Note: the PDK is modified. The flow below ran on IHP SG13G2 with a modified .lib file, in which the cells' delays, pin capacitances and power were randomly rescaled. The results are therefore not those of the original IHP SG13G2. The other PDK files (.lef, .gds, wire RC) are unchanged.

<file path="config.mk">
export PLATFORM = ihp-sg13g2
export DESIGN_NAME = rr_index_encoder
export DESIGN_NICKNAME = d
export VERILOG_FILES = /design/src/rtl/tabla_arb_pkg.sv /design/src/rtl/decoder.sv /design/src/rtl/rr_pick.sv /design/src/rtl/rr_index_encoder.sv
export SDC_FILE = /design/constraint.sdc
export NUM_CORES = 1
export LEC_CHECK = 0
export BUFFER_PORTS_ARGS = -buffer_cell sg13g2_buf_4
export CORE_MARGIN = 22
export CORE_UTILIZATION = 35
export DETAILED_ROUTE_END_ITERATION = 6
export LIB_FILES = /design/modified/sg13g2_stdcell_typ_1p20V_25C.lib
export PLACE_DENSITY = 0.54
export SLEW_MARGIN = 20
export SYNTH_ARGS = -nofsm -noshare
export SYNTH_HDL_FRONTEND = slang
export SYNTH_SLANG_ARGS = --single-unit
</file>
<file path="constraint.sdc">
create_clock -name clk -period 2.65 [get_ports clk]
set_clock_uncertainty 0.05 [all_clocks]
set_input_delay 0.53 -clock clk [delete_from_list [all_inputs] [get_ports clk]]
set_output_delay 0.53 -clock clk [all_outputs]
set_load 0.02 [all_outputs]
</file>
<file path="src/rtl/tabla_arb_pkg.sv">
// Shared arbitration definitions: default sizes, output-register states and
// the elaboration-time size consistency check.
package tabla_arb_pkg;

    localparam int unsigned REQ_LEN_DEFAULT = 8;
    localparam int unsigned IDX_LEN_DEFAULT = 3;

    typedef enum logic {
        OUT_IDLE = 1'b0,
        OUT_HOLD = 1'b1
    } out_state_e;

    function automatic bit lens_ok(input int unsigned req_len, input int unsigned idx_len);
        return req_len == (32'd1 << idx_len);
    endfunction

endpackage

</file>
<file path="src/rtl/decoder.sv">
// Binary index to one-hot decoder.
module decoder #(
    parameter int unsigned inputLen = 3
) (
    input  logic [inputLen-1:0]      din,
    output logic [(1<<inputLen)-1:0] dout
);

    localparam int unsigned OUT_LEN = 1 << inputLen;

    assign dout = OUT_LEN'(1) << din;

endmodule

</file>
<file path="src/rtl/rr_pick.sv">
// Combinational round-robin pick: first candidate at or above ptr, else the
// lowest candidate, found by scanning a doubled, ptr-masked vector.
module rr_pick
    import tabla_arb_pkg::*;
#(
    parameter int unsigned reqLen = REQ_LEN_DEFAULT,
    parameter int unsigned idxLen = IDX_LEN_DEFAULT
) (
    input  logic [reqLen-1:0] cand,
    input  logic [idxLen-1:0] ptr,
    output logic              found,
    output logic [idxLen-1:0] idx
);

    logic [reqLen-1:0]   ge_mask;
    logic [2*reqLen-1:0] dbl;

    always_comb begin
        ge_mask = '0;
        for (int unsigned i = 0; i < reqLen; i++) begin
            ge_mask[i] = (idxLen'(i) >= ptr);
        end
        // Low half holds only bits at/above ptr, so it wins over the wrapped copy.
        dbl   = {cand, cand & ge_mask};
        found = |cand;
        idx   = '0;
        for (int i = int'(2 * reqLen) - 1; i >= 0; i--) begin
            if (dbl[i]) begin
                idx = idxLen'(i);
            end
        end
    end

endmodule

</file>
<file path="src/rtl/rr_index_encoder.sv">
// Round-robin one-hot-to-binary encoder: pending set pulses are granted one
// index per cycle through a registered valid/ready output.
module rr_index_encoder
    import tabla_arb_pkg::*;
#(
    parameter int unsigned reqLen = REQ_LEN_DEFAULT,
    parameter int unsigned idxLen = IDX_LEN_DEFAULT
) (
    input  logic              clk,
    input  logic              reset,
    input  logic [reqLen-1:0] req_set,
    input  logic              out_ready,
    output logic              out_valid,
    output logic [idxLen-1:0] out_idx,
    output logic [reqLen-1:0] out_onehot,
    output logic              pending_any
);

    if (!lens_ok(reqLen, idxLen)) begin : g_len_check
        $error("rr_index_encoder: reqLen must equal 1 << idxLen");
    end

    out_state_e        state_q, state_d;
    logic [reqLen-1:0] pending_q, pending_d;
    logic [idxLen-1:0] ptr_q, ptr_d;
    logic [idxLen-1:0] out_idx_q, out_idx_d;
    logic [reqLen-1:0] out_onehot_q, out_onehot_d;

    logic              hs_c;
    logic              load_c;
    logic [reqLen-1:0] clr_c;
    logic [reqLen-1:0] cand_c;
    logic              pick_found_c;
    logic [idxLen-1:0] pick_idx_c;
    logic [reqLen-1:0] onehot_dec_c;

    // Pending update and candidate set; a same-cycle set overrides the clear.
    always_comb begin
        hs_c      = (state_q == OUT_HOLD) && out_ready;
        clr_c     = hs_c ? out_onehot_q : '0;
        pending_d = (pending_q & ~clr_c) | req_set;
        cand_c    = pending_q & ~((state_q == OUT_HOLD) ? out_onehot_q : '0);
        load_c    = (state_q == OUT_IDLE) || out_ready;
    end

    rr_pick #(
        .reqLen (reqLen),
        .idxLen (idxLen)
    ) u_pick (
        .cand  (cand_c),
        .ptr   (ptr_q),
        .found (pick_found_c),
        .idx   (pick_idx_c)
    );

    // Output register next state: IDLE/HOLD, index and rotating pointer.
    always_comb begin
        state_d   = state_q;
        ptr_d     = ptr_q;
        out_idx_d = out_idx_q;
        if (load_c) begin
            if (pick_found_c) begin
                state_d   = OUT_HOLD;
                out_idx_d = pick_idx_c;
                ptr_d     = pick_idx_c + idxLen'(1);
            end else begin
                state_d   = OUT_IDLE;
            end
        end
    end

    decoder #(
        .inputLen (idxLen)
    ) u_dec (
        .din  (out_idx_d),
        .dout (onehot_dec_c)
    );

    assign out_onehot_d = (state_d == OUT_HOLD) ? onehot_dec_c : '0;

    always_ff @(posedge clk or negedge reset) begin
        if (!reset) begin
            state_q      <= OUT_IDLE;
            pending_q    <= '0;
            ptr_q        <= '0;
            out_idx_q    <= '0;
            out_onehot_q <= '0;
        end else begin
            state_q      <= state_d;
            pending_q    <= pending_d;
            ptr_q        <= ptr_d;
            out_idx_q    <= out_idx_d;
            out_onehot_q <= out_onehot_d;
        end
    end

    assign out_valid   = (state_q == OUT_HOLD);
    assign out_idx     = out_idx_q;
    assign out_onehot  = out_onehot_q;
    assign pending_any = |pending_q;

endmodule

</file>
<file path="ihp-sg13g2_excerpts/config.mk">
# Some lines of ihp-sg13g2/config.mk
# The design's config.mk overrides what is set with ?=.
export DONT_USE_CELLS += \
sg13g2_lgcp_1 \
sg13g2_sighold \
sg13g2_slgcp_1 \
sg13g2_dfrbp_2
export MIN_ROUTING_LAYER    ?= Metal2
export MAX_ROUTING_LAYER    ?= Metal5
</file>
<file path="ihp-sg13g2_excerpts/tech.lef">
# Some lines of ihp-sg13g2/lef/sg13g2_tech.lef
LAYER Metal1
  TYPE ROUTING ;
  DIRECTION HORIZONTAL ;
  PITCH 0.42 ;
  WIDTH 0.16 ;
END Metal1
LAYER Metal2
  TYPE ROUTING ;
  DIRECTION VERTICAL ;
  PITCH 0.48 ;
  WIDTH 0.20 ;
END Metal2
LAYER Metal3
  TYPE ROUTING ;
  DIRECTION HORIZONTAL ;
  PITCH 0.42 ;
  WIDTH 0.20 ;
END Metal3
LAYER Metal4
  TYPE ROUTING ;
  DIRECTION VERTICAL ;
  PITCH 0.48 ;
  WIDTH 0.20 ;
END Metal4
LAYER Metal5
  TYPE ROUTING ;
  DIRECTION HORIZONTAL ;
  PITCH 0.42 ;
  WIDTH 0.20 ;
END Metal5
# Some lines of ihp-sg13g2/lef/sg13g2_stdcell.lef
SITE CoreSite
  CLASS CORE ;
  SIZE 0.48 BY 3.78 ;
END CoreSite
</file>
<file path="ihp-sg13g2_excerpts/setRC.tcl">
# Some lines of ihp-sg13g2/setRC.tcl
# Resistance in kohm and capacitance in pF, per um of wire. Final timing uses extracted values instead.
set_layer_rc -layer Metal2 -resistance 2.53519E-03 -capacitance 1.69121E-04
set_layer_rc -layer Metal3 -resistance 1.54329E-03 -capacitance 1.82832E-04
set_layer_rc -layer Metal4 -resistance 6.31424E-04 -capacitance 1.66454E-04
set_layer_rc -layer Metal5 -resistance 6.84051E-04 -capacitance 8.57431E-05
set_wire_rc -signal -resistance 2.07259E-03 -capacitance 1.73072E-04
set_wire_rc -clock -resistance 2.48603E-03 -capacitance 1.44812E-04
</file>
<file path="ihp-sg13g2_excerpts/modified/cells.lib">
/* modified .lib (not the original values) */
/* Excerpt of the modified library that the flow read. It holds, for a selection of cell families,
   the type with the most instances after synthesis of run 1. Some cells of the worst setup path
   after synthesis of run 1 are included. Delay tables are given for some arcs of that path, cut to
   the rows and columns near its slews and loads. Further tables are examples, with their first few
   index points only. Other cells, attributes and tables are omitted. */
/* /design/modified/sg13g2_stdcell_typ_1p20V_25C.lib (modified) */
library (sg13g2_stdcell_typ_1p20V_25C) {
  delay_model : table_lookup;
  capacitive_load_unit (1,pf);
  leakage_power_unit : "1pW";
  time_unit : "1ns";
  voltage_unit : "1V";
  nom_voltage : 1.2;
  power_lut_template (POWER_7x7ds1) {
    variable_1 : input_transition_time;
    variable_2 : total_output_net_capacitance;
  }
  lu_table_template (TIMING_DELAY_7x7ds1) {
    variable_1 : input_net_transition;
    variable_2 : total_output_net_capacitance;
  }
  power_lut_template (passive_POWER_7x1ds1) {
    variable_1 : input_transition_time;
  }
  cell (sg13g2_a21oi_1) {
    area : 9.072;
    cell_leakage_power : 199.19;
    pin (Y) {
      direction : "output";
      function : "!((A1*A2)+B1)";
      timing () {
        related_pin : "A1";
        timing_sense : negative_unate;
        timing_type : combinational;
        cell_rise (TIMING_DELAY_7x7ds1) {
          index_1 ("0.0966, 0.174, 0.3294");
          index_2 ("0.001, 0.0234");
          values ( \
            "0.0770067, 0.223832", \
            "0.0919408, 0.252759", \
            "0.110495, 0.303774" \
          );
        }
      }
      internal_power () {
        related_pin : "B1";
        rise_power (POWER_7x7ds1) {
          index_1 ("0.0186, 0.0966, 0.174");
          index_2 ("0.001, 0.0234");
          values ( \
            "0.00176382, 0.00211574", \
            "0.00171707, 0.00192001", \
            "0.00183819, 0.0018598" \
          );
        }
      }
    }
    pin (A1) {
      direction : "input";
      capacitance : 0.00235086;
    }
    pin (A2) {
      direction : "input";
      capacitance : 0.0023786;
    }
    pin (B1) {
      direction : "input";
      capacitance : 0.00224507;
    }
  }
  cell (sg13g2_and2_1) {
    area : 9.072;
    cell_leakage_power : 262.835;
    pin (X) {
      direction : "output";
      function : "(A*B)";
      timing () {
        related_pin : "A";
        timing_sense : positive_unate;
        timing_type : combinational;
        cell_rise (TIMING_DELAY_7x7ds1) {
          index_1 ("0.0186, 0.0966");
          index_2 ("0.001, 0.0234");
          values ( \
            "0.0729272, 0.14859", \
            "0.108336, 0.18507" \
          );
        }
      }
    }
    pin (A) {
      direction : "input";
      capacitance : 0.00274596;
    }
    pin (B) {
      direction : "input";
      capacitance : 0.00273901;
    }
  }
  cell (sg13g2_buf_1) {
    area : 7.2576;
    cell_leakage_power : 274.689;
    pin (X) {
      direction : "output";
      function : "A";
    }
    pin (A) {
      direction : "input";
      capacitance : 0.00178808;
    }
  }
  cell (sg13g2_buf_2) {
    area : 9.072;
    pin (X) {
      direction : "output";
      function : "A";
      timing () {
        related_pin : "A";
        timing_sense : positive_unate;
        timing_type : combinational;
        cell_rise (TIMING_DELAY_7x7ds1) {
          index_1 ("0.174, 0.3294");
          index_2 ("0.001, 0.0468");
          values ( \
            "0.130684, 0.211376", \
            "0.169599, 0.254986" \
          );
        }
      }
    }
    pin (A) {
      direction : "input";
      capacitance : 0.00206922;
    }
  }
  cell (sg13g2_dfrbpq_1) {
    area : 48.9888;
    cell_leakage_power : 903.613;
    pin (Q) {
      direction : "output";
      function : "IQ";
      timing () {
        related_pin : "CLK";
        timing_sense : non_unate;
        timing_type : rising_edge;
        cell_rise (TIMING_DELAY_7x7ds1) {
          index_1 ("0.0186, 0.0966");
          index_2 ("0.001, 0.0234, 0.039, 0.0648");
          values ( \
            "0.200079, 0.283592, 0.339036, 0.43103", \
            "0.24817, 0.332419, 0.388012, 0.479547" \
          );
        }
      }
    }
    pin (CLK) {
      direction : "input";
      capacitance : 0.00304665;
      internal_power () {
        rise_power (passive_POWER_7x1ds1) {
          index_1 ("0.0186, 0.0966");
          values ( \
            "0.0146922, 0.0141785" \
          );
        }
      }
    }
    pin (D) {
      direction : "input";
      capacitance : 0.00156158;
    }
    pin (RESET_B) {
      direction : "input";
      capacitance : 0.00559533;
    }
    ff (IQ,IQN) {
      clear : "RESET_B'";
      clocked_on : "CLK";
      next_state : "D";
    }
  }
  cell (sg13g2_inv_1) {
    area : 5.4432;
    cell_leakage_power : 141.757;
    pin (Y) {
      direction : "output";
      function : "!(A)";
      timing () {
        related_pin : "A";
        timing_sense : negative_unate;
        timing_type : combinational;
        cell_rise (TIMING_DELAY_7x7ds1) {
          index_1 ("0.0186, 0.0966");
          index_2 ("0.001, 0.0234, 0.039");
          values ( \
            "0.01748, 0.0721624, 0.108916", \
            "0.0338584, 0.108272, 0.146491" \
          );
        }
      }
    }
    pin (A) {
      direction : "input";
      capacitance : 0.00229396;
    }
  }
  cell (sg13g2_nand2_1) {
    area : 7.2576;
    cell_leakage_power : 119.431;
    pin (Y) {
      direction : "output";
      function : "!(A*B)";
      internal_power () {
        related_pin : "B";
        rise_power (POWER_7x7ds1) {
          index_1 ("0.0186, 0.0966, 0.174");
          index_2 ("0.001, 0.0234");
          values ( \
            "0.00235932, 0.00253777", \
            "0.00217481, 0.00237313", \
            "0.00231552, 0.00229854" \
          );
        }
      }
    }
    pin (A) {
      direction : "input";
      capacitance : 0.00216445;
    }
    pin (B) {
      direction : "input";
      capacitance : 0.00223359;
    }
  }
  cell (sg13g2_nand4_1) {
    area : 10.8864;
    pin (Y) {
      direction : "output";
      function : "!(A*B*C*D)";
      timing () {
        related_pin : "C";
        timing_sense : negative_unate;
        timing_type : combinational;
        cell_rise (TIMING_DELAY_7x7ds1) {
          index_1 ("0.0966, 0.174");
          index_2 ("0.001, 0.0234");
          values ( \
            "0.0912129, 0.199645", \
            "0.116762, 0.25009" \
          );
        }
      }
    }
    pin (A) {
      direction : "input";
      capacitance : 0.00215327;
    }
    pin (B) {
      direction : "input";
      capacitance : 0.00225775;
    }
    pin (C) {
      direction : "input";
      capacitance : 0.0022718;
    }
    pin (D) {
      direction : "input";
      capacitance : 0.00224951;
    }
  }
  cell (sg13g2_nor2_1) {
    area : 7.2576;
    cell_leakage_power : 165.847;
    pin (Y) {
      direction : "output";
      function : "!(A+B)";
      timing () {
        related_pin : "A";
        timing_sense : negative_unate;
        timing_type : combinational;
        cell_rise (TIMING_DELAY_7x7ds1) {
          index_1 ("0.0186, 0.0966, 0.174");
          index_2 ("0.001, 0.0234");
          values ( \
            "0.0327194, 0.134875", \
            "0.0511763, 0.159151", \
            "0.061205, 0.180333" \
          );
        }
      }
    }
    pin (A) {
      direction : "input";
      capacitance : 0.00252376;
    }
    pin (B) {
      direction : "input";
      capacitance : 0.00242282;
    }
  }
  cell (sg13g2_o21ai_1) {
    area : 9.072;
    cell_leakage_power : 202.624;
    pin (Y) {
      direction : "output";
      function : "!((A1+A2)*B1)";
      timing () {
        related_pin : "A1";
        timing_sense : negative_unate;
        timing_type : combinational;
        cell_rise (TIMING_DELAY_7x7ds1) {
          index_1 ("0.0186, 0.0966, 0.174");
          index_2 ("0.001, 0.0234");
          values ( \
            "0.0614942, 0.205737", \
            "0.0877204, 0.235549", \
            "0.104773, 0.261064" \
          );
        }
      }
    }
    pin (A1) {
      direction : "input";
      capacitance : 0.00340527;
    }
    pin (A2) {
      direction : "input";
      capacitance : 0.00337401;
    }
    pin (B1) {
      direction : "input";
      capacitance : 0.00324173;
    }
  }
  cell (sg13g2_or2_1) {
    area : 9.072;
    cell_leakage_power : 197.619;
    pin (X) {
      direction : "output";
      function : "(A+B)";
      timing () {
        related_pin : "B";
        timing_sense : positive_unate;
        timing_type : combinational;
        cell_rise (TIMING_DELAY_7x7ds1) {
          index_1 ("0.0966, 0.174");
          index_2 ("0.001, 0.0234, 0.039");
          values ( \
            "0.0880919, 0.155741, 0.200082", \
            "0.109949, 0.178457, 0.222633" \
          );
        }
      }
    }
    pin (A) {
      direction : "input";
      capacitance : 0.00281437;
    }
    pin (B) {
      direction : "input";
      capacitance : 0.00261872;
    }
  }
}
</file>
(results with the modified .lib)
* Yosys cells after proc, flatten, opt, wreduce, memory -nomap -nowiden
Cells that the tools add are included.
** Storage, ports and cells
- Register bits :: 23
- Output and inout bits :: 13
- Bits of input ports :: 11
- Logic and storage cells :: 49
** Cells by class
- Shift operators :: 1
- Bitwise gates (word level) :: 7
- Muxes and demuxes :: 23
- $add $sub $neg :: 1
- Magnitude comparators :: 7
- Reduce and logical (&&, ||, !) cells :: 5
** Operators by type and width (number)
- $mux W3 :: 18
- $and A8 B8 Y8 :: 3
- $mux W8 :: 3
- $not A8 Y8 :: 2
- $reduce_or A8 Y1 :: 2
- $ge A3 B3 Y1 const A :: 3
- $or A8 B8 Y8 :: 1
- $shl A1 B3 Y8 const A :: 1
- $ge A1 B3 Y1 const A :: 2
- $ge A2 B3 Y1 const A :: 2
- $add A3 B1 Y3 const B :: 1
- $mux W1 :: 2
- $reduce_and A2 Y1 :: 1
- $logic_and A1 B1 Y1 :: 1
- $logic_or A1 B1 Y1 :: 1
- $not A1 Y1 :: 1

* Longest topological paths before layout
Gate-level depths: netlist of run 1.
- Word-level depth :: 23
- Gate-level depth with buffers :: 9
- Gate-level depth less buffers :: 8

* By module
From an unflattened synthesis of run 1, not the netlist that was laid out.
** Second synthesis, totals
- Cells, all modules :: 141
- Area total of the unflattened synthesis :: 2320.5 µm²
** By module, submodules not included
- rr_index_encoder :: cells an instance 82, area each 1749.1 µm², times used 1, sequential area each 1126.7 µm²
- rr_pick :: cells an instance 47, area each 464.4 µm², times used 1, sequential area each 0.0 µm²
- decoder :: cells an instance 12, area each 107.0 µm², times used 1, sequential area each 0.0 µm²

* Worst setup path after synthesis of run 1
OpenSTA, ideal clock, no wires.
- Kind :: reg2reg
- Start :: register state_q, in the netlist out_valid
- End :: register ptr_q[2]
- Data required time :: 2.433 ns
- Buffers on the path :: 1
- Period minus slack after synthesis :: 1.582 ns
- Stages on the path, launching flop included :: 9
- Arrival :: 1.365 ns
- Library setup time :: 0.167 ns
- Path slack :: 1.068 ns
- Cell sequence :: dfrbpq_1 buf_2 nand2_1 a21oi_1 or2_1 a22oi_1 o21ai_1 nand4_1 nand4_1
** Between the ends
- Cells in the longest elaborated chain, start to end :: 20
- Elaborated cells on any way between the ends :: 25
- Classes of those cells :: add/sub: 1; mux: 17; bitwise: 4; reduce/logical: 3
** Ends and longest elaborated chain
- from (decl) :: line rr_index_encoder.sv:23 : out_state_e state_q, state_d;
- from (signal assigned) :: line rr_index_encoder.sv:89 : state_q <= state_d;
- $mux W8 :: line rr_index_encoder.sv:42 : cand_c = pending_q & ~((state_q == OUT_HOLD) ? out_onehot_q : '0);
- $not A8 Y8 :: line rr_index_encoder.sv:42
- $and A8 B8 Y8 :: line rr_index_encoder.sv:42
- $mux W3 (16 in series) :: line rr_pick.sv:28 : if (dbl[i]) begin
- $add A3 B1 Y3 :: line rr_index_encoder.sv:65 : ptr_d = pick_idx_c + idxLen'(1);
- to (signal assigned) :: line rr_index_encoder.sv:91 : ptr_q <= ptr_d;
- to (decl) :: line rr_index_encoder.sv:25 : logic [idxLen-1:0] ptr_q, ptr_d;
Parallel ways exist; a longest one is shown, timed or not.
A chain may end at the register's enable or synchronous reset.

* Worst setup path in the final report of run 1
- Start :: register state_q, in the netlist out_valid
- End :: register out_onehot_q[6], in the netlist out_onehot[6]
** Between the ends
- Cells in the longest elaborated chain, start to end :: 23
- Elaborated cells on any way between the ends :: 29
- Classes of those cells :: shift: 1; mux: 22; bitwise: 4; reduce/logical: 2
** Ends and longest elaborated chain
- $mux W8 :: line rr_index_encoder.sv:42
- $not A8 Y8 :: line rr_index_encoder.sv:42
- $and A8 B8 Y8 :: line rr_index_encoder.sv:42
- $mux W3 (16 in series) :: line rr_pick.sv:28
- $mux W3 :: line rr_index_encoder.sv:62 : if (pick_found_c) begin
- $mux W3 * :: line rr_index_encoder.sv:61 : if (load_c) begin
- named net out_idx_d[1] :: line rr_index_encoder.sv:26 : logic [idxLen-1:0] out_idx_q, out_idx_d;
- $shl A1 B3 Y8 * :: line decoder.sv:11 : assign dout = OUT_LEN'(1) << din;
- $mux W8 * :: line rr_index_encoder.sv:79 : assign out_onehot_d = (state_d == OUT_HOLD) ? onehot_dec_c : '0;
- named net out_onehot_d[6] :: line rr_index_encoder.sv:27 : logic [reqLen-1:0] out_onehot_q, out_onehot_d;
- to (signal assigned) :: line rr_index_encoder.sv:93 : out_onehot_q <= out_onehot_d;
- to (decl) :: line rr_index_encoder.sv:27
Mark *: on every way through the listed nets, which the timed path passes. The rest lies on a longest branch.

* The excerpt's cells in the synthesized netlist of run 1
** Instances and area
- nand2_1 :: number 24, area of all instances 174.2 µm²
- dfrbpq_1 :: number 23, area of all instances 1126.7 µm²
- a21oi_1 :: number 16, area of all instances 145.2 µm²
- o21ai_1 :: number 14, area of all instances 127.0 µm²
- inv_1 :: number 12, area of all instances 65.3 µm²
- and2_1 :: number 8, area of all instances 72.6 µm²
- nor2_1 :: number 8, area of all instances 58.1 µm²
- or2_1 :: number 6, area of all instances 54.4 µm²
- nand4_1 :: number 4, area of all instances 43.5 µm²
- buf_1 :: number 2, area of all instances 14.5 µm²
- buf_2 :: number 1, area of all instances 9.1 µm²
- types not in the excerpt (15) :: number 55, area of all instances 616.6 µm²
- all cells :: number 173, area of all instances 2507.2 µm²

* Slew, load and delay along the worst setup path after synthesis of run 1
OpenSTA, ideal clock, no wires.
** Start of the path
- Kind :: reg2reg
- Clock arrival at the launching flip-flop :: 0.0000 ns
** Arc by arc
- dfrbpq_1 :: arc CLK->Q, transitions rise->rise, slew at the input 0.0000 ns, fanout 5, output load 0.0356 pF, arc delay 0.3154 ns, arrival at the output 0.3154 ns
- buf_2 :: arc A->X, transitions rise->rise, slew at the input 0.1947 ns, fanout 10, output load 0.0223 pF, arc delay 0.1736 ns, arrival at the output 0.4890 ns
- nand2_1 :: arc A->Y, transitions rise->fall, slew at the input 0.0686 ns, fanout 4, output load 0.0093 pF, arc delay 0.1182 ns, arrival at the output 0.6073 ns
- a21oi_1 :: arc A1->Y, transitions fall->rise, slew at the input 0.1099 ns, fanout 3, output load 0.0082 pF, arc delay 0.1272 ns, arrival at the output 0.7345 ns
- or2_1 :: arc B->X, transitions rise->rise, slew at the input 0.1040 ns, fanout 1, output load 0.0025 pF, arc delay 0.0946 ns, arrival at the output 0.8291 ns
- a22oi_1 :: arc B1->Y, transitions rise->fall, slew at the input 0.0290 ns, fanout 1, output load 0.0033 pF, arc delay 0.0557 ns, arrival at the output 0.8848 ns
- o21ai_1 :: arc A1->Y, transitions fall->rise, slew at the input 0.0560 ns, fanout 7, output load 0.0185 pF, arc delay 0.1882 ns, arrival at the output 1.0730 ns
- nand4_1 :: arc C->Y, transitions rise->fall, slew at the input 0.1986 ns, fanout 1, output load 0.0022 pF, arc delay 0.1935 ns, arrival at the output 1.2665 ns
- nand4_1 :: arc C->Y, transitions fall->rise, slew at the input 0.1110 ns, fanout 1, output load 0.0016 pF, arc delay 0.0987 ns, arrival at the output 1.3652 ns
** End of the path
- Arrival :: 1.3652 ns
- Data required time :: 2.4329 ns
- Path slack :: 1.0677 ns

(results with the modified .lib)
==> qor.yml, run 1 <==
run_status:
  status: "finished clean"
place:
  place.gp.congestion: 0.4780
  io_buffers: 23
  dp_hpwl_microns: 4483
  placed_area_sq_mm: 0.002854
floorplan:
  start_util: 0.3569
  fp.dieW_microns: 128.6
  die_area_sq_mm: 0.01655
  n_tap_cell: 0
  die_h_microns: 128.6
  pin_count: 24
  core_sq_mm: 0.007025
  rows: 22
worst_hold_path:
  worstHoldPathType: "flip-flop to flip-flop"
  hp-start: "out_idx[2]$_DFF_PN0_"
grt:
  grt_pass1_wl_microns: 9007
  track_usage: 0.05008
  grt_pass1_vias: 1433
  overflow: 0
  grt_max_degree: 9
  antenna_found_initial: 0
setup_path:
  path_class: "flip-flop to flip-flop"
  max_stage_delay_ns: 0.35
  crit_slowest_cell: "dfrbpq_1"
  r2r_end: "out_onehot[6]$_DFF_PN0_"
  reg2reg_from: "out_valid$_DFF_PN0_"
  cp-endpoint: "out_onehot[6]$_DFF_PN0_"
  crit_fanout: 8
  crit_family: "simple AND/OR/NAND/NOR gates"
  startpoint: "out_valid$_DFF_PN0_"
  rrSetupSlack_ns: 0.63
  start_kind: "flip-flop"
  r2r_cells: 9
  end_kind: "flip-flop"
  worstPathRequired_ns: 2.67
  worst_ep_arrival_time_ns: 2.03
  crit_chain: "buf_1, nand2_1, a22oi_1, nand4_1, nand2_2, and2_1, a21oi_2, inv_4, and3_1"
  critPathBufInv: 2
  cp.depth: 9
final_layout:
  fillers: 459
  syn2layout_area_growth_pct: 17.29
  fin_nets: 216
  antenna_cells: 0
  final_util: 0.4186
  design_area_sq_mm: 0.002941
  drive_gt1_frac: 0.1814
sta:
  hold_viol_final: 0
  worst_hold_slack_ns: 0.3782
  setup_viol: 0
  max_freq_ghz: 0.4962
  drv_fanout: 0
  slew_headroom: 0.8799
  slew_viol_final: 0
  period_share: 0.7605
  worstMarginPinSlew_ns: 0.3012
  rsz0062_at_grt: "false"
  finalCriticalPeriod_ns: 2.015
  tns_ns: 0
synthesis:
  ys_seq_area_frac: 0.4494
  syn_area_per_cell_sq_um: 14.49
  syn-num-nets: 184
  synth-main-ff-cell: "dfrbpq_1"
  synthCells: 173
  synth-warning-count: 1
  synth_cell_types: 26
  synth-seq-cells: 23
  synth_area_sq_mm: 0.002508
cts:
  postCtsResizedCells: 0
  htreeDepth: 2
  cts_tree: "done"
  cts_root_buf: "buf_4"
  post-cts-setup-buffer-count: 0
  clk_pin_slew_ns: 0.05
  cts_max_path_buffers: 2
  cts_num_sinks: 23
  cts_buffers: 5
  ctsHoldBuffers: 0
  clock_latency_ns: 0.22
detailed_routing:
  post_drt_via_cell_ratio: 6.426
  avgRoutedWirePerCell_microns: 27.30
  drt-metal2-wl_microns: 2924
  drt-initial-drc-count: 106
  first_pass_iters: 4
  drt_wl_total_microns: 5569
  drcViolationCount: 0
  ant_nets: 0
  dr_total_vias: 1311
  wl_metal3_microns: 2445
  metal4WireLength_microns: 184
power:
  p_leak_uw: 0.5825
  ir_drop_uv: 3937
  power.density_mw_per_mm2: 531.4
job:
  drv_cap: 0
-- state kept, by name (all words and copies together) (netlist names) --
| register | count |
|---|---|
| out_onehot | 8 |
| pending_q | 8 |
| ptr_q | 3 |
| out_idx | 3 |
| out_valid | 1 |
-- kinds of logic (layout without fill, tap and decap cells) --
logic type / count (synthesis) / after routing / share of synthesized area
buffers and inverters: 18 / 49 / 0.04849
and+or+nand+nor: 80 / 80 / 0.2801
DFF: 23 / 23 / 0.4494
AOI/OAI and AO/OA: 52 / 52 / 0.2221
-- tightest hold or removal path: stages, from the launching register on --
cell	delay, ns
dfrbpq_1	0.25
inv_1	0.04
o21ai_1	0.08
-- report_power, final --
part,total [uW],internal [uW],switching (uW)
combinational,549,223,326
sequential,864,798,65.9
clock,149,68.2,80.8
total,1560,1090,473
-- cell usage in the layout (no fill, tap or decap), types with 3 or more instances in the layout --
master    synthesis  layout
buf_4             0      29
inv_4             3       3
nor2b_1           7       7
and2_1            8       8
or2_1             6       6
o21ai_1          14      14
a21oi_1          16      16
and3_1            4       4
buf_1             2       5
nand3_1           6       6
nor2_1            8       8
nand2_1          24      24
nand2b_1          4       4
nand4_1           4       4
dfrbpq_1         23      23
a21o_1            5       5
inv_1            12      12
a22oi_1           7       7
a221oi_1          7       7
nor3_1            5       5
-- final cells by class --
type | instances | area (sq um) | area share
Clock buffer | 6 | 87.09 | 0.02961
Inverter | 15 | 97.98 | 0.03331
Timing Repair Buffer | 28 | 370.1 | 0.1258
Sequential cell | 23 | 1127 | 0.3831
Multi-Input combinational cell | 132 | 1259 | 0.4281
-- how the worst min path moves through the flow --
| stage | slack [ns] | cells after the start | end |
|---|---|---|---|
| floorplan | 0.31 | 2 | ptr_q[0]$_DFFE_PN0P_ |
| global placement | 0.33 | 2 | out_idx[2]$_DFF_PN0_ |
| detailed placement | 0.35 | 2 | out_idx[2]$_DFF_PN0_ |
| CTS | 0.38 | 2 | out_idx[2]$_DFF_PN0_ |
| global route | 0.39 | 2 | out_idx[2]$_DFF_PN0_ |
| finish | 0.38 | 2 | out_idx[2]$_DFF_PN0_ |
-- stage by stage --
step                std cells  setup slack [ns]  total power (uW)
detailed placement        198            0.7091              1421
floorplan                 173             1.068              1219
CTS                       204            0.6708              1571
global route              204            0.4668              1659
global placement          198            0.7790              1421
finish                    204            0.6347              1563
-- Yosys cell counts, types with 2 or more instances --
cell / n / area share
inv_4: 3 / 0.013
dfrbpq_1: 23 / 0.45
or2_1: 6 / 0.022
nand2_1: 24 / 0.069
inv_1: 12 / 0.026
buf_1: 2 / 0.0058
nor2_1: 8 / 0.023
a22oi_1: 7 / 0.030
a21o_1: 5 / 0.025
a21oi_2: 2 / 0.012
nor3_1: 5 / 0.018
nand2b_1: 4 / 0.014
a221oi_1: 7 / 0.041
nand4_1: 4 / 0.017
o21ai_1: 14 / 0.051
and3_1: 4 / 0.020
nand3_1: 6 / 0.022
a21oi_1: 16 / 0.058
nor2b_1: 7 / 0.025
and2_1: 8 / 0.029
-- per-layer routing --
metal   part of all wire  GRT usage
Metal4             0.033   0.002935
Metal5            0.0023          0
Metal2              0.53     0.1239
Metal3              0.44    0.07956
Note: power is estimated with default switching activity, not from simulation.
==> run 2: changes to the inputs <==
clock period = 2.1 ns   (was 2.65 ns; I/O delays follow)
(results with the modified .lib)
==> qor.yml, run 2 (synthesis gave the netlist of run 1 again) <==
run_status:
  status: "finished clean"  # unchanged
setup_path:
  max_stage_delay_ns: 0.30  # was 0.35 ns
  critPathBufInv: 1  # was 2
  crit_fanout: 8  # unchanged
  r2r_end: "out_onehot[7]$_DFF_PN0_"  # was out_onehot[6]$_DFF_PN0_
  crit_slowest_cell: "dfrbpq_1"  # unchanged
  r2r_cells: 8  # was 9
  worstPathRequired_ns: 2.13  # was 2.67 ns
  start_kind: "flip-flop"  # unchanged
  path_class: "flip-flop to flip-flop"  # unchanged
  end_kind: "flip-flop"  # unchanged
  reg2reg_from: "pending_q[5]$_DFF_PN0_"  # was out_valid$_DFF_PN0_
  worst_ep_arrival_time_ns: 1.88  # was 2.03 ns
  crit_family: "simple AND/OR/NAND/NOR gates"  # unchanged
  rrSetupSlack_ns: 0.25  # was 0.63 ns
  crit_chain: "or2_1, a221oi_1, nand4_1, buf_2, and2_1, nand3_1, nand2_1, and3_1"  # was buf_1, nand2_1, a22oi_1, nand4_1, nand2_2, and2_1, a21oi_2, inv_4, and3_1
power:
  ir_drop_uv: 5122  # was 3937 uV
  seqPwrFrac: 0.553  # about the same
  p_sw_uw: 595.1  # was 472.5 uW
  p_comb_frac: 0.351  # was 0.352
  intPower_uw: 1376  # was 1090 uW
  switching_share: 0.3019  # was 0.3024
  p_leak_uw: 0.5835  # was 0.5825 uW
  clkPwrFrac: 0.096  # about the same
  power.density_mw_per_mm2: 664.9  # was 531.4 mW/mm^2
detailed_routing:
  ant_nets: 0  # unchanged
  drcViolationCount: 0  # unchanged
  drt_wl_total_microns: 5590  # was 5569 microns
  drt-initial-drc-count: 133  # was 106
  avgRoutedWirePerCell_microns: 27.00  # was 27.30 microns
  post_drt_via_cell_ratio: 6.473  # was 6.426
  dr_total_vias: 1340  # was 1311
  first_pass_iters: 4  # unchanged
sta:
  slew_headroom: 0.8718  # was 0.8799
  setup_viol: 0  # unchanged
  rsz0062_at_grt: "false"  # unchanged
  worstMarginPinSlew_ns: 0.3216  # was 0.3012 ns
  finalCriticalPeriod_ns: 1.851  # was 2.015 ns
  max_freq_ghz: 0.5403  # was 0.4962 GHz
  period_share: 0.8813  # was 0.7605
  hold_viol_final: 0  # unchanged
  tns_ns: 0  # unchanged
  slew_viol_final: 0  # unchanged
  drv_fanout: 0  # unchanged
floorplan:
  pin_count: 24  # unchanged
  rows: 22  # unchanged
  die_area_sq_mm: 0.01655  # unchanged
  core_sq_mm: 0.007025  # unchanged
  die_h_microns: 128.6  # unchanged
  n_tap_cell: 0  # unchanged
  start_util: 0.3569  # unchanged
  fp.dieW_microns: 128.6  # unchanged
worst_hold_path:
  hp-start: "req_set[4]"  # was out_idx[2]$_DFF_PN0_
  hold_depth: 2  # unchanged
  whs_endpoint: "pending_q[4]$_DFF_PN0_"  # was out_idx[2]$_DFF_PN0_
  worstHoldPathType: "input port to flip-flop"  # was flip-flop to flip-flop
grt:
  grt_max_degree: 9  # unchanged
  overflow: 0  # unchanged
  track_usage: 0.05078  # was 0.05008
  antenna_found_initial: 0  # unchanged
  grt_pass1_wl_microns: 9100  # was 9007 microns
  grt_pass1_vias: 1426  # was 1433
final_layout:
  final_util: 0.4220  # was 0.4186
  drive_gt1_frac: 0.1836  # was 0.1814
  mostFrequentLayoutCells: "buf_4, nand2_1, dfrbpq_1, a21oi_1, o21ai_1"  # unchanged
  final_common_cell: "buf_4"  # unchanged
  antenna_cells: 0  # unchanged
  fin_nets: 219  # was 216
  syn2layout_area_growth_pct: 18.23  # was 17.29%
cts:
  cts_buffers: 5  # unchanged
  cts_root_buf: "buf_4"  # unchanged
  htreeDepth: 2  # unchanged
  clock_latency_ns: 0.22  # about the same
  cts_tree: "done"  # unchanged
  clk_pin_slew_ns: 0.05  # about the same
  cts_max_path_buffers: 2  # unchanged
  cts_num_sinks: 23  # unchanged
place:
  place.gp.congestion: 0.4730  # was 0.4780
  dp_hpwl_microns: 4456  # was 4483 microns
  io_buffers: 23  # unchanged
job:
  drv_cap: 0  # unchanged
==> run 2: how the worst max path moves through the flow <==
stage | start | endpoint | slack (ns) | cells after the start
finish | pending_q[5]$_DFF_PN0_ | out_onehot[7]$_DFF_PN0_ | 0.25 | 8
global route | out_valid$_DFF_PN0_ | ptr_q[2]$_DFFE_PN0P_ | 0.05 | 8
CTS | pending_q[5]$_DFF_PN0_ | out_onehot[7]$_DFF_PN0_ | 0.15 | 7
detailed placement | pending_q[5]$_DFF_PN0_ | out_onehot[7]$_DFF_PN0_ | 0.19 | 7
global placement | pending_q[5]$_DFF_PN0_ | out_onehot[7]$_DFF_PN0_ | 0.19 | 8
floorplan | out_valid$_DFF_PN0_ | ptr_q[2]$_DFFE_PN0P_ | 0.52 | 8
==> run 2: metal layers <==
| layer | vias up | part of all wire | GRT usage | routed length (microns) |
|---|---|---|---|---|
| Metal1 | 698 | - | - | - |
| Metal2 | 603 | 0.53 | 0.1341 | 2944 |
| Metal3 | 39 | 0.43 | 0.07495 | 2388 |
| Metal4 | 0 | 0.046 | 0.002055 | 257 |
| Metal5 | - | 0 | 0 | 0 |
==> run 2: layout make-up <==
type                       count  area (sq um)
fill                         449          4061
multi-input combinational    132          1259
sequential                    23          1127
timing repair buffer          31         393.7
inverter                      15         97.98
clock buffer                   6         87.09
==> run 2: power groups by stage <==
stage / clock (uW) / sequential [uW] / combinational, uW
finish: 189 / 1090 / 691
global route: 214 / 1110 / 770
CTS: 198 / 1090 / 691
detailed placement: 0 / 1100 / 687
global placement: 0 / 1100 / 676
floorplan: 0 / 1110 / 428
==> run 2: through the flow <==
stage | hold slack (ns) | power [uW] | instance area [sq um] | cells | setup WS, ns
2_1_floorplan | 0.3144 | 1538 | 2508 | 173 | 0.5177
3_3_place_gp | 0.3152 | 1781 | 2869 | 200 | 0.1892
3_5_place_dp | 0.3193 | 1791 | 2869 | 200 | 0.1857
4_1_cts | 0.3066 | 1980 | 2956 | 206 | 0.1484
5_1_grt | 0.3031 | 2090 | 2965 | 207 | 0.05267
6_report | 0.3220 | 1971 | 2965 | 207 | 0.2492
==> run 2: what timing repair did <==
item / CTS / global route
hold buffers: 0 / 0
gates resized for setup: 0 / 0
setup buffers: 0 / 1
setup endpoints to repair: 0 / 3
